File: config.mk
export PLATFORM = asap7
export DESIGN_NAME = obj_line_walker
export DESIGN_NICKNAME = d
export VERILOG_FILES = /design/src/rtl/obj_line_walker.sv
export SDC_FILE = /design/constraint.sdc
export NUM_CORES = 1
export LEC_CHECK = 0
export ABC_AREA = 1
export BUFFER_PORTS_ARGS = -buffer_cell BUFx4_ASAP7_75t_R
export CAP_MARGIN = 20
export CORE_MARGIN = 0.5
export CORE_UTILIZATION = 45
export CORNER = TC
export DETAILED_ROUTE_END_ITERATION = 6
export PLACE_DENSITY = 0.71
export SYNTH_ARGS = -nofsm -noshare
export SYNTH_HDL_FRONTEND = slang
export SYNTH_SLANG_ARGS = --single-unit
File: constraint.sdc
# times in ps, capacitances in fF
create_clock -name clock -period 1290 [get_ports clock]
set_clock_uncertainty 10 [all_clocks]
set_input_delay 129 -clock clock [delete_from_list [all_inputs] [get_ports clock]]
set_output_delay 129 -clock clock [all_outputs]
set_load 5 [all_outputs]
File: src/rtl/obj_line_walker.sv
// Walks one screen row of a sprite, emitting per-column texel coordinates
// (mosaic quantised in screen space, then flipped) over a valid/ready stream.
module obj_line_walker #(
    parameter int COORD_W = 6,
    parameter int SIZE_W  = 8
) (
    input  logic               clock,
    input  logic               reset_n,
    input  logic               start,
    input  logic [SIZE_W-1:0]  hsize,
    input  logic [SIZE_W-1:0]  vsize,
    input  logic [COORD_W-1:0] row,
    input  logic               hflip,
    input  logic               vflip,
    input  logic               mosaic_en,
    input  logic [3:0]         mosaic_h,
    input  logic [3:0]         mosaic_v,
    output logic               busy,
    output logic               valid,
    input  logic               ready,
    output logic [COORD_W-1:0] tex_x,
    output logic [COORD_W-1:0] tex_y,
    output logic [COORD_W-1:0] scr_x,
    output logic               last
);

    typedef enum logic [1:0] {IDLE, PREP, RUN} state_t;

    state_t             state_q, state_d;
    logic [SIZE_W-1:0]  hsize_q, hsize_d, vsize_q, vsize_d;
    logic [COORD_W-1:0] row_q, row_d, rem_q, rem_d;
    logic [COORD_W-1:0] col_q, col_d, qcol_q, qcol_d;
    logic [3:0]         mcnt_q, mcnt_d, mosaic_h_q, mosaic_h_d, mosaic_v_q, mosaic_v_d;
    logic               hflip_q, hflip_d, vflip_q, vflip_d, mosaic_en_q, mosaic_en_d;
    logic               valid_q, valid_d, last_q, last_d;
    logic [COORD_W-1:0] tex_x_q, tex_x_d, tex_y_q, tex_y_d, scr_x_q, scr_x_d;
    logic [COORD_W-1:0] col_n, qcol_n, qrow_n;

    // Subtraction is done at SIZE_W so s-1 is representable when s == 2^COORD_W.
    function automatic logic [COORD_W-1:0] flip(input logic [COORD_W-1:0] v,
                                                 input logic [SIZE_W-1:0]  s,
                                                 input logic               f);
        logic [SIZE_W-1:0] d;
        d = s - SIZE_W'(1) - SIZE_W'(v);
        flip = f ? d[COORD_W-1:0] : v;
    endfunction

    always_comb begin
        state_d     = state_q;
        hsize_d     = hsize_q;
        vsize_d     = vsize_q;
        row_d       = row_q;
        rem_d       = rem_q;
        col_d       = col_q;
        qcol_d      = qcol_q;
        mcnt_d      = mcnt_q;
        mosaic_h_d  = mosaic_h_q;
        mosaic_v_d  = mosaic_v_q;
        hflip_d     = hflip_q;
        vflip_d     = vflip_q;
        mosaic_en_d = mosaic_en_q;
        valid_d     = valid_q;
        last_d      = last_q;
        tex_x_d     = tex_x_q;
        tex_y_d     = tex_y_q;
        scr_x_d     = scr_x_q;
        col_n       = col_q + COORD_W'(1);
        qcol_n      = qcol_q;
        qrow_n      = mosaic_en_q ? (row_q - rem_q) : row_q;

        case (state_q)
            IDLE: begin
                if (start && hsize != '0) begin
                    hsize_d     = hsize;
                    vsize_d     = vsize;
                    row_d       = row;
                    hflip_d     = hflip;
                    vflip_d     = vflip;
                    mosaic_en_d = mosaic_en;
                    mosaic_h_d  = mosaic_h;
                    mosaic_v_d  = mosaic_v;
                    rem_d       = row;
                    col_d       = '0;
                    mcnt_d      = '0;
                    qcol_d      = '0;
                    state_d     = PREP;
                end
            end
            PREP: begin
                // rem ends as row mod (mosaic_v+1), one block per cycle
                if (mosaic_en_q && SIZE_W'(rem_q) > SIZE_W'(mosaic_v_q)) begin
                    rem_d = rem_q - COORD_W'(mosaic_v_q) - COORD_W'(1);
                end else begin
                    state_d = RUN;
                    valid_d = 1'b1;
                    tex_x_d = flip(COORD_W'(0), hsize_q, hflip_q);
                    tex_y_d = flip(qrow_n, vsize_q, vflip_q);
                    scr_x_d = '0;
                    last_d  = (hsize_q == SIZE_W'(1));
                end
            end
            RUN: begin
                if (ready) begin
                    if (last_q) begin
                        state_d = IDLE;
                        valid_d = 1'b0;
                        last_d  = 1'b0;
                    end else begin
                        if (!mosaic_en_q || mcnt_q == mosaic_h_q) begin
                            mcnt_d = '0;
                            qcol_n = col_n;
                        end else begin
                            mcnt_d = mcnt_q + 4'd1;
                        end
                        col_d   = col_n;
                        qcol_d  = qcol_n;
                        tex_x_d = flip(qcol_n, hsize_q, hflip_q);
                        scr_x_d = col_n;
                        last_d  = (SIZE_W'(col_n) == hsize_q - SIZE_W'(1));
                    end
                end
            end
            default: state_d = IDLE;
        endcase
    end

    always_ff @(posedge clock) begin
        if (!reset_n) begin
            state_q     <= IDLE;
            hsize_q     <= '0;
            vsize_q     <= '0;
            row_q       <= '0;
            rem_q       <= '0;
            col_q       <= '0;
            qcol_q      <= '0;
            mcnt_q      <= '0;
            mosaic_h_q  <= '0;
            mosaic_v_q  <= '0;
            hflip_q     <= 1'b0;
            vflip_q     <= 1'b0;
            mosaic_en_q <= 1'b0;
            valid_q     <= 1'b0;
            last_q      <= 1'b0;
            tex_x_q     <= '0;
            tex_y_q     <= '0;
            scr_x_q     <= '0;
        end else begin
            state_q     <= state_d;
            hsize_q     <= hsize_d;
            vsize_q     <= vsize_d;
            row_q       <= row_d;
            rem_q       <= rem_d;
            col_q       <= col_d;
            qcol_q      <= qcol_d;
            mcnt_q      <= mcnt_d;
            mosaic_h_q  <= mosaic_h_d;
            mosaic_v_q  <= mosaic_v_d;
            hflip_q     <= hflip_d;
            vflip_q     <= vflip_d;
            mosaic_en_q <= mosaic_en_d;
            valid_q     <= valid_d;
            last_q      <= last_d;
            tex_x_q     <= tex_x_d;
            tex_y_q     <= tex_y_d;
            scr_x_q     <= scr_x_d;
        end
    end

    assign busy  = (state_q != IDLE);
    assign valid = valid_q;
    assign last  = last_q;
    assign tex_x = tex_x_q;
    assign tex_y = tex_y_q;
    assign scr_x = scr_x_q;

endmodule
==> qor.log, run 1 <==
qor: route.detail-route-antenna-nets 0
qor: route.m4_length 84 microns
qor: route.wl_m3 595 microns
qor: power.power.share.combinational 41.1%
qor: floorplanning.initial_core_util 46.1%
qor: timing.setup_total_negative_slack 0 ps
qor: logic_synthesis.ys_ff_latch 75
qor: place.gp_congestion 0.542
qor: timing.rsz0062_at_grt no
qor: route.dr.pass1.iters 4
qor: timing.final_worst_path_period_share 38.6%
qor: setup_path.r2r_end tex_y[5]$_SDFFE_PN0P_
qor: floorplanning.core 150 sq um
qor: clocking.tritoncts done
qor: worst_hold_path.worst_hold_path_type reg -> reg
qor: floorplanning.placement_rows 45
qor: floorplanning.die_area 179 sq um
qor: timing.fmax 2010 MHz
qor: clocking.cts_repair_resize_count 0
qor: clocking.h-tree-depth 3
qor: floorplanning.die_width 13.4 microns
qor: power.cellInternalPower 155 uW
qor: route.post_drt_wl_per_cell 1.76 microns
qor: place.hpwlAfterDp 938 microns
qor: place.placed_cells_incl_taps 687
qor: timing.drv_slew 0
qor: clocking.clock_latency 64 ps
qor: route.maxUsedRoutingLayer M5
qor: final_layout.fillerInstances 783
qor: route.routed-via-count 4687
qor: logic_synthesis.synth_nets 614
qor: worst_hold_path.hold_path_end tex_x[5]$_SDFFE_PN0P_
qor: logic_synthesis.avgSynthCellArea 0.122 sq um
qor: logic_synthesis.synth_area 68.9 sq um
qor: setup_path.critical_path.startpoint_type register
qor: run_status.outcome completed
qor: setup_path.slowest_delay 60 ps
qor: power.vdd_drop_max 0.000692 V
qor: power.netSwitchingFraction 35.4%
qor: global_routing.first_global_vias 4496
qor: final_layout.finish.net_count 656
qor: setup_path.ff2ff_path_depth 16
qor: final_layout.instances_no_fill 702
qor: logic_synthesis.synth_seq_area_share 31.7%
qor: setup_path.cp_data_arrival_time 541 ps
qor: timing.relSlewSlack 31.1%
qor: place.placement.io_buffers 55
qor: route.wl_m2 527 microns
qor: route.finalWirelength 1230 microns
qor: setup_path.r2r-start rem_q[0]$_SDFFE_PN0P_
qor: timing.final.min_clock_period 498 ps
qor: route.first_iter_violations 87
qor: logic_synthesis.synthesis.instances 566
qor: global_routing.grt_first_pass_wirelength 2040 microns
qor: clocking.cts_setup_buffers 0
qor: setup_path.worst_setup_path_end_kind register
qor: setup_path.worst-r2r-setup-slack 792 ps
qor: logic_synthesis.synth_cell_types 35
qor: global_routing.overflow 0
qor: final_layout.syn_to_final_growth 11.7%
qor: final_layout.post_route_cells_drive_above_1_share 36.3%
qor: timing.report.final.hold_viol_count 0
qor: clocking.hold_buffers 0
qor: clocking.cts_made_buffers 9
qor: worst_hold_path.timing.hold.worst.start tex_x[5]$_SDFFE_PN0P_
qor: final_layout.diodes 0
qor: setup_path.criticalPathCategory reg -> reg
qor: setup_path.critical_path.max_fanout 4
qor: floorplanning.pin_count 58
qor: clocking.clk_root_buffer_cell BUFx4
qor: worst_hold_path.worst_hold_path.num_cells 2
qor: setup_path.crit_slowest_cell DFFHQNx1
qor: clocking.tritoncts_num_sinks 75
qor: setup_path.cpMostUsedCell FAx1
qor: clocking.clk_pin_slew 23 ps
qor: power.clkPwrFrac 22.0%
qor: final_layout.final_core_utilization 51.5%
qor: global_routing.grt_start_max_net_pins 71
qor: power.seq_power_share 36.9%
qor: route.drc_errors 0
qor: global_routing.gr-usage-all-layers 8.92%
qor: route.vias_per_inst 6.68
qor: run.cap_violations 0
qor: floorplanning.chipHeight 13.4 microns
qor: power.netSwitchingPower 85.1 uW
qor: setup_path.timing.critical_path.cells INVx1, AND2x2, FAx1, INVx1, FAx1, INVx1, FAx1, FAx1, NOR2x1, AO21x1, FAx1, OAI21x1, AO21x1, XOR2x2, OA21x2, OA21x2
qor: timing.worst-slew-pin-transition 221 ps
qor: clocking.cts_max_path_buffers 2
qor: timing.final-setup-viol-count 0
qor: logic_synthesis.yosys_warnings 1
qor: setup_path.worst-endpoint-required 1333 ps
qor: power.power.static_leakage 0.0661 uW
qor: power.pwrdens 3120 nW/um^2
-- final cells by class --
class,count,area (sq um),area share [%]
clock inverters,2,0.146,0.189
inverters,81,3.63,4.72
flip-flops and latches,75,21.9,28.4
clock buffers,13,1.88,2.44
repair buffers,56,5.70,7.41
multi-input cells,385,41.1,53.4
well taps,90,2.62,3.41
-- critical path, delay by kind of cell (launching register included) --
family                   cells  cell delay (ps)
AO/OA/AOI/OAI                5              117
XOR/XNOR                     1               33
adder cells (fa/ha/maj)      5              166
buffers and inverters        3               57
flip-flops                   1               60
AND/OR/NAND/NOR              2               43
-- synthesized netlist by cell type (all sizes together) --
master	instances	area share, %
AND3	13	1.7
OR2	2	0.25
NAND2	79	10
AO21	38	4.8
OR4	1	0.15
AND4	1	0.15
FA	11	3.3
INV	81	5.3
DFFHQN	75	32
NOR2	48	6.3
BUF	25	3.3
AOI21	17	2.9
NOR3	1	0.23
OA21	43	6.4
NAND3	1	0.23
OA211	36	6.1
XOR2	19	4.4
OAI21	14	2.4
AOI221	1	0.30
AND5	1	0.17
AND2	29	3.7
AO32	6	1.0
OAI22	2	0.42
OR5	2	0.34
OR3	2	0.25
XNOR2	12	2.8
AO22	6	1.1
-- logic make-up after synthesis --
logic type | count (synthesis) | share of synthesized area, %
AO/OA/AOI/OAI | 163 | 25.4
buffers and inverters | 106 | 8.59
AND/OR/NAND/NOR | 180 | 23.7
flip-flops | 75 | 31.7
adder cells (fa/ha/maj) | 11 | 3.26
XOR/XNOR | 31 | 7.26
-- how the worst max path moves through the flow --
| stage | startpoint | endpoint | slack, ps | depth (start not counted) |
|---|---|---|---|---|
| floorplan | rem_q[0]$_SDFFE_PN0P_ | tex_y[5]$_SDFFE_PN0P_ | 818 | 16 |
| global placement | hsize[6] | scr_x[4]$_SDFFE_PN0P_ | 754 | 10 |
| detailed placement | hsize[6] | col_q[4]$_SDFFE_PN0P_ | 755 | 10 |
| CTS | rem_q[0]$_SDFFE_PN0P_ | tex_y[5]$_SDFFE_PN0P_ | 791 | 16 |
| global route | rem_q[0]$_SDFFE_PN0P_ | tex_y[5]$_SDFFE_PN0P_ | 773 | 16 |
| finish | rem_q[0]$_SDFFE_PN0P_ | tex_y[5]$_SDFFE_PN0P_ | 792 | 16 |
-- state kept, by name, indices dropped and copies added (netlist names), 6 cells and up --
register	count
scr_x	6
tex_x	6
col_q	6
tex_y	6
row_q	6
rem_q	6
vsize_q	6
hsize_q	8
qcol_q	6
-- routing by layer --
layer,global-route usage (%),vias up
M2,21.0,2547
M7,0,-
M1,-,1905
M5,2.56,0
M3,17.2,198
M6,0,0
M4,2.75,37
-- placed cells by master (no fill, tap or decap) --
| cell type | synthesis | final |
|---|---|---|
| BUFx4f | 1 | 1 |
| BUFx3 | 2 | 1 |
| DFFHQNx1 | 75 | 75 |
| OR3x1 | 2 | 2 |
| OAI22x1 | 2 | 2 |
| OR5x1 | 2 | 2 |
| XNOR2x1 | 2 | 2 |
| FAx1 | 11 | 11 |
| INVx2 | 6 | 6 |
| INVx1 | 75 | 75 |
| NAND3x1 | 1 | 1 |
| AO32x1 | 6 | 6 |
| XOR2x2 | 19 | 19 |
| XNOR2x2 | 10 | 10 |
| AOI21x1 | 17 | 17 |
| INVx3 | 0 | 2 |
| AO21x1 | 38 | 38 |
| NOR2x2 | 3 | 3 |
| OA21x2 | 43 | 43 |
| AO22x1 | 6 | 6 |
| AND4x1 | 1 | 1 |
| AND3x1 | 13 | 13 |
| OR2x2 | 2 | 2 |
| AOI221x1 | 1 | 1 |
| BUFx4 | 1 | 64 |
| NAND2x1 | 76 | 76 |
| AND2x2 | 29 | 29 |
| OA211x2 | 36 | 36 |
| BUFx24 | 0 | 1 |
| OAI21x1 | 14 | 14 |
| NAND2x2 | 3 | 3 |
| NOR3x1 | 1 | 1 |
| NOR2x1 | 45 | 45 |
| OR4x1 | 1 | 1 |
| BUFx10 | 0 | 2 |
| AND5x1 | 1 | 1 |
-- through the flow --
| stage | cell area, sq um | hold slack [ps] | power, uW | setup slack (ps) |
|---|---|---|---|---|
| after detailed placement | 74.9 | 56.1 | 190 | 755 |
| final | 77.0 | 55.8 | 240 | 792 |
| after floorplan | 68.9 | 54.4 | 178 | 818 |
| after global routing | 77.0 | 59.1 | 249 | 773 |
| after global placement | 74.9 | 56.4 | 189 | 754 |
| after CTS | 77.0 | 56.3 | 241 | 791 |
-- power groups by stage --
stage	Sequential (uW)	Combinational [uW]	Clock (uW)
global route	89.3	104	55.9
finish	88.6	98.7	52.8
CTS	88.7	98.9	53.7
global placement	91.4	97.4	0
detailed placement	91.5	98.7	0
floorplan	88.9	88.7	0
Power figures use the tool's default switching activity.
==> run 2: changes to the inputs <==
--- a/config.mk
+++ b/config.mk
@@ -5,7 +5,7 @@
 export SDC_FILE = /design/constraint.sdc
 export NUM_CORES = 1
 export LEC_CHECK = 0
-export ABC_AREA = 1
+export ABC_AREA = 0
 export BUFFER_PORTS_ARGS = -buffer_cell BUFx4_ASAP7_75t_R
 export CAP_MARGIN = 20
 export CORE_MARGIN = 0.5
==> constraint.sdc (replaced) <==
# times in ps, capacitances in fF
create_clock -name clock -period 470 [get_ports clock]
set_clock_uncertainty 10 [all_clocks]
set_input_delay 47 -clock clock [delete_from_list [all_inputs] [get_ports clock]]
set_output_delay 47 -clock clock [all_outputs]
set_load 5 [all_outputs]
==> qor.log, run 2 <==
qor: route.detail-route-antenna-nets 0 [unchanged]
qor: clocking.cts_made_buffers 9 [unchanged]
qor: logic_synthesis.ys_ff_latch 75 [unchanged]
qor: timing.rsz0062_at_grt yes [was no]
qor: power.power.share.combinational 40.3% [was 41.1%]
qor: global_routing.first_global_vias 4488 [was 4496]
qor: power.netSwitchingFraction 34.3% [was 35.4%]
qor: clocking.clk_root_buffer_cell BUFx4 [unchanged]
qor: clocking.clk_pin_slew 25 ps [was 23 ps]
qor: logic_synthesis.post-synth-top-area-cell DFFHQNx1 [unchanged]
qor: run_status.failed_checks negative setup slack
qor: final_layout.final_common_cell DFFHQNx1 [was NAND2x1]
qor: logic_synthesis.synthTopCellsByCount DFFHQNx1, INVx1, OA211x2 [was NAND2x1, DFFHQNx1, INVx1]
qor: final_layout.syn_to_final_growth 13.6% [was 11.7%]
qor: clocking.h-tree-depth 3 [unchanged]
qor: final_layout.diodes 0 [unchanged]
qor: setup_path.slowest_delay 59 ps [was 60 ps]
qor: logic_synthesis.yosysMostFrequentCell DFFHQNx1 [was NAND2x1]
qor: logic_synthesis.yosys_warnings 1 [unchanged]
qor: floorplanning.chipHeight 13.2 microns [was 13.4 microns]
qor: floorplanning.die_width 13.2 microns [was 13.4 microns]
qor: setup_path.critical_path.startpoint_type register [unchanged]
qor: timing.final-setup-viol-count 1 [was 0]
qor: place.placement.io_buffers 55 [unchanged]
qor: place.gp_congestion 0.571 [was 0.542]
qor: final_layout.layout_common_cells DFFHQNx1, BUFx4, INVx1 [was NAND2x1, INVx1, DFFHQNx1]
qor: run.cap_violations 0 [unchanged]
qor: power.netSwitchingPower 197 uW [was 85.1 uW]
qor: route.first_iter_violations 103 [was 87]
qor: power.cellInternalPower 377 uW [was 155 uW]
qor: power.clkPwrFrac 19.4% [was 22.0%]
qor: setup_path.timing.critical_path.cells INVx1, AND2x2, FAx1, INVx1, FAx1, INVx1, FAx1, FAx1, NAND2x1, OA21x2, FAx1, XOR2x2, AND2x2, XNOR2x2, XNOR2x2, OA21x2 [was INVx1, AND2x2, FAx1, INVx1, FAx1, INVx1, FAx1, FAx1, NOR2x1, AO21x1, FAx1, OAI21x1, AO21x1, XOR2x2, OA21x2, OA21x2]
qor: power.seq_power_share 40.3% [was 36.9%]
qor: route.wl_m2 563 microns [was 527 microns]
qor: logic_synthesis.post_synth_arst_share 0% [unchanged]
qor: final_layout.final_core_utilization 52.9% [was 51.5%]
qor: route.vias_per_inst 7.16 [was 6.68]
qor: logic_synthesis.synthesis.instances 534 [was 566]
qor: setup_path.critical_path.max_fanout 2 [was 4]
qor: power.vdd_drop_max 0.00181 V [was 0.000692 V]
qor: logic_synthesis.synth_area 66.8 sq um [was 68.9 sq um]
qor: timing.fmax 2020 MHz [was 2010 MHz]
qor: timing.drv_slew 0 [unchanged]
qor: place.hpwlAfterDp 986 microns [was 938 microns]
qor: route.post_drt_wl_per_cell 1.90 microns [was 1.76 microns]
qor: timing.relSlewSlack 56.5% [was 31.1%]
qor: route.finalWirelength 1310 microns [was 1230 microns]
qor: final_layout.largest_register_ff_count 8 [unchanged]
qor: route.drc_errors 0 [unchanged]
qor: logic_synthesis.synth_nets 582 [was 614]
qor: logic_synthesis.avgSynthCellArea 0.125 sq um [was 0.122 sq um]
qor: global_routing.overflow 0 [unchanged]
qor: setup_path.worst_setup_path_end_kind register [unchanged]
qor: timing.final_worst_path_period_share 105% [was 38.6%]
qor: setup_path.criticalPathCategory reg -> reg [unchanged]
qor: route.m4_length 110 microns [was 84 microns]
qor: clocking.clock_latency 64 ps [about the same]
qor: run_status.outcome finished, violations left [was completed]
qor: route.routed-via-count 4913 [was 4687]
qor: setup_path.cpMostUsedCell FAx1 [unchanged]
qor: global_routing.grt_start_max_net_pins 69 [was 71]
qor: floorplanning.initial_core_util 46.5% [was 46.1%]
qor: clocking.tritoncts_num_sinks 75 [unchanged]
qor: route.dr.pass1.iters 4 [unchanged]
qor: floorplanning.pin_count 58 [unchanged]
qor: timing.final_setup_slack_of_the_worst_path -24.2 ps [was 792 ps]
qor: final_layout.top_register_by_number_of_flip_flops hsize_q [unchanged]
qor: floorplanning.core 144 sq um [was 150 sq um]
qor: logic_synthesis.synth_seq_area_share 32.7% [was 31.7%]
qor: final_layout.finish.net_count 642 [was 656]
qor: floorplanning.placement_rows 44 [was 45]
qor: timing.setup_total_negative_slack -24.2 ps [was 0 ps]
qor: setup_path.cp_data_arrival_time 537 ps [was 541 ps]
qor: logic_synthesis.synth_top_area_share 32.7% [was 31.7%]
qor: timing.final.min_clock_period 494 ps [was 498 ps]
qor: logic_synthesis.synthTopCellsByArea DFFHQNx1, OA211x2, AO21x1, NAND2x1, XNOR2x2 [was DFFHQNx1, NAND2x1, OA21x2, OA211x2, NOR2x1]
qor: global_routing.grt_first_pass_wirelength 2110 microns [was 2040 microns]
qor: timing.worst-slew-pin-transition 139 ps [was 221 ps]
qor: clocking.tritoncts done [unchanged]
qor: setup_path.worst-endpoint-required 513 ps [was 1333 ps]
qor: route.wl_m3 593 microns [was 595 microns]
qor: power.pwrdens 7560 nW/um^2 [was 3120 nW/um^2]
qor: global_routing.gr-usage-all-layers 9.46% [was 8.92%]
qor: power.power.static_leakage 0.0693 uW [was 0.0661 uW]
qor: timing.report.final.hold_viol_count 0 [unchanged]
qor: timing.finalHoldWorstSlack 9.05 ps [was 55.8 ps]
qor: floorplanning.die_area 174 sq um [was 179 sq um]
qor: setup_path.crit_slowest_cell DFFHQNx1 [unchanged]
qor: logic_synthesis.postSynth.topFlopCell DFFHQNx1 [unchanged]
qor: logic_synthesis.synth_cell_types 35 [unchanged]
qor: worst_hold_path.worst_hold_path_type in -> reg [was reg -> reg]
qor: clocking.cts_max_path_buffers 2 [unchanged]
qor: final_layout.post_route_cells_drive_above_1_share 43.1% [was 36.3%]
[run 2: cell types whose count changed after synthesis, sizes merged, moves of 11 or more]
cell	previous run	this run
AND3	13	31
NAND2	79	45
INV	81	59
OA211	36	52
AOI21	17	4
OA21	43	31
OR3	2	13
XNOR2	12	24
NOR2	48	18
[run 2: final cells by class]
cell class,instances,area [sq um]
Clock buffer,11,1.11
Multi-Input combinational cell,373,40.1
Inverter,59,2.58
Sequential cell,75,21.9
Tap cell,88,2.57
Timing Repair Buffer,76,7.45
Fill cell,785,67.8
Clock inverter,4,0.321
[run 2: critical path: cells and delay by family, from the launching register on]
| family | cells | cell delay, ps |
|---|---|---|
| AND/OR/NAND/NOR | 3 | 60 |
| AO/OA/AOI/OAI | 2 | 47 |
| flip-flops | 1 | 59 |
| XOR/XNOR | 3 | 101 |
| buffers and inverters | 3 | 51 |
| adder cells (fa/ha/maj) | 5 | 156 |
[run 2: path summary, 6_finish.rpt]
check	to	cells past startpoint	slack [ps]	startpoint
max	tex_y[5]$_SDFFE_PN0P_	16	-24	rem_q[0]$_SDFFE_PN0P_
min	mosaic_v_q[3]$_SDFFE_PN0P_	2	9	mosaic_v[3]
max reg2reg	tex_y[5]$_SDFFE_PN0P_	16	-24	rem_q[0]$_SDFFE_PN0P_
min reg2reg	qcol_q[1]$_SDFFE_PN0P_	2	54	qcol_q[1]$_SDFFE_PN0P_
[run 2: stage by stage]
| step | std cells | instance area [sq um] | power (uW) | worst slack (ps) |
|---|---|---|---|---|
| finish | 686 | 75.9 | 574 | -24.2 |
| floorplan | 534 | 66.8 | 432 | -18.7 |
| global route | 686 | 75.9 | 594 | -44.4 |
| detailed placement | 671 | 74.5 | 470 | -23.5 |
| global placement | 671 | 74.5 | 467 | -16.8 |
| CTS | 686 | 75.9 | 576 | -26.3 |
[run 2: power groups by stage]
stage | clock network, uW | registers (uW) | logic (uW)
3_5_place_dp | 0 | 239 | 231
4_1_cts | 113 | 231 | 231
2_1_floorplan | 0 | 238 | 194
5_1_grt | 119 | 233 | 242
6_report | 112 | 231 | 232
3_3_place_gp | 0 | 239 | 228
[run 2: repair_timing]
item / CTS / global route
pin swaps: 0 / 3
hold buffers: 0 / 0
setup buffers: 0 / 0
gates resized for setup: 0 / 1
endpoints found under the setup margin: 1 / 2
[run 2: kinds of logic (layout without fill, tap and decap cells)]
logic type               count (synthesis)  in the layout  synth area share (%)
buffers and inverters                   86            150                  7.37
flip-flops                              75             75                  32.7
AND/OR/NAND/NOR                        167            167                  22.4
AO/OA/AOI/OAI                          158            158                  25.4
adder cells (fa/ha/maj)                 15             15                  4.14
XOR/XNOR                                33             33                  7.96
[run 2: per-layer routing]
| layer | vias up | track usage (%) | share of wire, % |
|---|---|---|---|
| M1 | 1925 | - | - |
| M2 | 2659 | 23.8 | 43 |
| M3 | 281 | 17.4 | 45 |
| M4 | 48 | 2.06 | 8.4 |
| M5 | 0 | 2.96 | 2.9 |
| M6 | 0 | 0 | 0 |
| M7 | - | 0 | 0 |
==> run 3: changes to the inputs <==
==> constraint.sdc (replaced) <==
# times in ps, capacitances in fF
create_clock -name clock -period 630 [get_ports clock]
set_clock_uncertainty 10 [all_clocks]
set_input_delay 63 -clock clock [delete_from_list [all_inputs] [get_ports clock]]
set_output_delay 63 -clock clock [all_outputs]
set_load 5 [all_outputs]
==> qor.log, run 3 (same netlist as run 2, synthesis figures left out) <==
qor: timing.final-setup-viol-count 0 [was 1]
qor: final_layout.multi_input_comb_area 40.0 sq um [was 40.1 sq um]
qor: power.pwrdens 6090 nW/um^2 [was 7560 nW/um^2]
qor: floorplanning.initial_core_util 46.5% [unchanged]
qor: clocking.clk_root_buffer_cell BUFx4 [unchanged]
qor: power.design_power_total 457 uW [was 574 uW]
qor: final_layout.register_area 21.9 sq um [unchanged]
qor: setup_path.cp_data_arrival_time 555 ps [was 537 ps]
qor: final_layout.largest_register_ff_count 8 [unchanged]
qor: global_routing.gr-usage-all-layers 9.47% [was 9.46%]
qor: route.routed-via-count 4879 [was 4913]
qor: clocking.clk_pin_slew 26 ps [was 25 ps]
qor: place.hpwlAfterDp 964 microns [was 986 microns]
qor: final_layout.syn_to_final_growth 12.4% [was 13.6%]
qor: clocking.hold_buffers 0 [unchanged]
qor: floorplanning.placement_rows 44 [unchanged]
qor: setup_path.critical_path.startpoint_type register [unchanged]
qor: final_layout.post_route_cells_drive_above_1_share 41.2% [was 43.1%]
qor: global_routing.first_global_vias 4511 [was 4488]
qor: final_layout.diodes 0 [unchanged]
qor: clocking.tritoncts done [unchanged]
qor: power.power.static_leakage 0.0677 uW [was 0.0693 uW]
qor: global_routing.overflow 0 [unchanged]
qor: clocking.cts_setup_buffers 0 [unchanged]
qor: place.gp_congestion 0.570 [was 0.571]
qor: clocking.clock_latency 65 ps [was 64 ps]
qor: run.cap_violations 0 [unchanged]
qor: final_layout.fillerInstances 770 [was 785]
qor: floorplanning.die_area 174 sq um [unchanged]
qor: floorplanning.chipHeight 13.2 microns [unchanged]
qor: setup_path.criticalPathCategory reg -> reg [unchanged]
qor: route.detail-route-antenna-nets 0 [unchanged]
qor: place.placement.io_buffers 55 [unchanged]
qor: clocking.cts_made_buffers 9 [unchanged]
qor: global_routing.grt_start_max_net_pins 69 [unchanged]
qor: final_layout.top_register_by_number_of_flip_flops hsize_q [unchanged]
qor: clocking.h-tree-depth 3 [unchanged]
qor: route.dr.pass1.iters 4 [unchanged]
qor: global_routing.grt_first_pass_wirelength 2130 microns [was 2110 microns]
qor: timing.final_worst_path_period_share 81.3% [was 105%]
qor: timing.setup_total_negative_slack 0 ps [was -24.2 ps]
qor: timing.report.final.hold_viol_count 0 [unchanged]
qor: route.vias_per_inst 7.30 [was 7.16]
qor: timing.worst-slew-pin-transition 142 ps [was 139 ps]
qor: setup_path.worst_setup_path_end_kind register [unchanged]
qor: timing.fmax 1950 MHz [was 2020 MHz]
qor: clocking.tritoncts_num_sinks 75 [unchanged]
qor: run_status.outcome completed [was finished, violations left]
qor: route.post_drt_wl_per_cell 1.96 microns [was 1.90 microns]
qor: final_layout.final_common_cell DFFHQNx1 [unchanged]
qor: timing.drv_slew 0 [unchanged]
qor: floorplanning.die_width 13.2 microns [unchanged]
qor: power.vdd_drop_max 0.00167 V [was 0.00181 V]
qor: timing.final.min_clock_period 512 ps [was 494 ps]
qor: route.drc_errors 0 [unchanged]
qor: timing.rsz0062_at_grt no [was yes]
qor: floorplanning.core 144 sq um [unchanged]
qor: clocking.cts_repair_resize_count 0 [unchanged]
qor: floorplanning.pin_count 58 [unchanged]
qor: setup_path.worst-endpoint-required 673 ps [was 513 ps]
qor: final_layout.layout_common_cells DFFHQNx1, BUFx4, INVx1 [unchanged]
qor: setup_path.critical_path.max_fanout 3 [was 2]
qor: route.finalWirelength 1310 microns [about the same]
qor: route.first_iter_violations 142 [was 103]
qor: worst_hold_path.worst_hold_path_type in -> reg [unchanged]
qor: timing.relSlewSlack 55.7% [was 56.5%]
qor: final_layout.finish.net_count 623 [was 642]
qor: clocking.cts_max_path_buffers 2 [unchanged]
## run 3: cell types whose count changed in the layout (fill, tap and decap cells not counted), sizes merged
cell  before  now
INV       63   62
BUF       87   70
## run 3: worst max-delay path: stages, from the launching register on
cell and delay (ps):
DFFHQNx1 63, INVx1 19, AND2x2 27, FAx1 22
INVx1 18, FAx1 25, INVx1 18, FAx1 30
FAx1 57, NAND2x1 17, OA21x2 28, FAx1 22
XOR2x2 39, AND2x2 20, XNOR2x2 34, XNOR2x2 28
OA21x2 20
## run 3: stage by stage
| step | cell area [sq um] | hold WS, ps | util (%) | instances | setup WS, ps |
|---|---|---|---|---|---|
| detailed placement | 72.8 | 56.0 | 50.7 | 652 | 116 |
| global route | 75.1 | 18.8 | 52.3 | 668 | 98.3 |
| global placement | 72.8 | 54.8 | 50.7 | 652 | 125 |
| CTS | 75.1 | 22.7 | 52.3 | 668 | 116 |
| finish | 75.1 | 24.2 | 52.3 | 668 | 118 |
| floorplan | 66.8 | 52.5 | - | 534 | 141 |
## run 3: final cells by class
class | instances | area share (%)
clock buffers | 13 | 2.64
clock inverters | 3 | 0.369
well taps | 88 | 3.42
flip-flops and latches | 75 | 29.1
repair buffers | 57 | 7.71
inverters | 59 | 3.44
multi-input cells | 373 | 53.3
## run 3: worst paths after layout
check | cells after the start | slack, ps | to | start
worst min-delay path | 2 | 24 | mosaic_v_q[3]$_SDFFE_PN0P_ | mosaic_v[3]
worst max-delay path | 16 | 118 | tex_y[5]$_SDFFE_PN0P_ | rem_q[0]$_SDFFE_PN0P_
worst min register to register | 2 | 56 | qcol_q[1]$_SDFFE_PN0P_ | qcol_q[1]$_SDFFE_PN0P_
worst max register to register | 16 | 118 | tex_y[5]$_SDFFE_PN0P_ | rem_q[0]$_SDFFE_PN0P_
## run 3: power breakdown
part           leakage (uW)  total [uW]  switching, uW  internal (uW)
sequential           0.0168         175           14.8            160
clock               0.00304         118           53.4           64.2
combinational        0.0479         165           81.3           83.5
total                0.0677         457            150            308
## run 3: routing by layer
| layer | routed length [microns] | share of wire, % | up-vias | global-route usage, % |
|---|---|---|---|---|
| M1 | - | - | 1889 | - |
| M4 | 125 | 9.5 | 43 | 1.97 |
| M5 | 34 | 2.6 | 2 | 3.17 |
| M7 | 0 | 0 | - | 0 |
| M3 | 604 | 46 | 300 | 17.1 |
| M6 | 0 | 0 | 0 | 0 |
| M2 | 548 | 42 | 2645 | 24.2 |
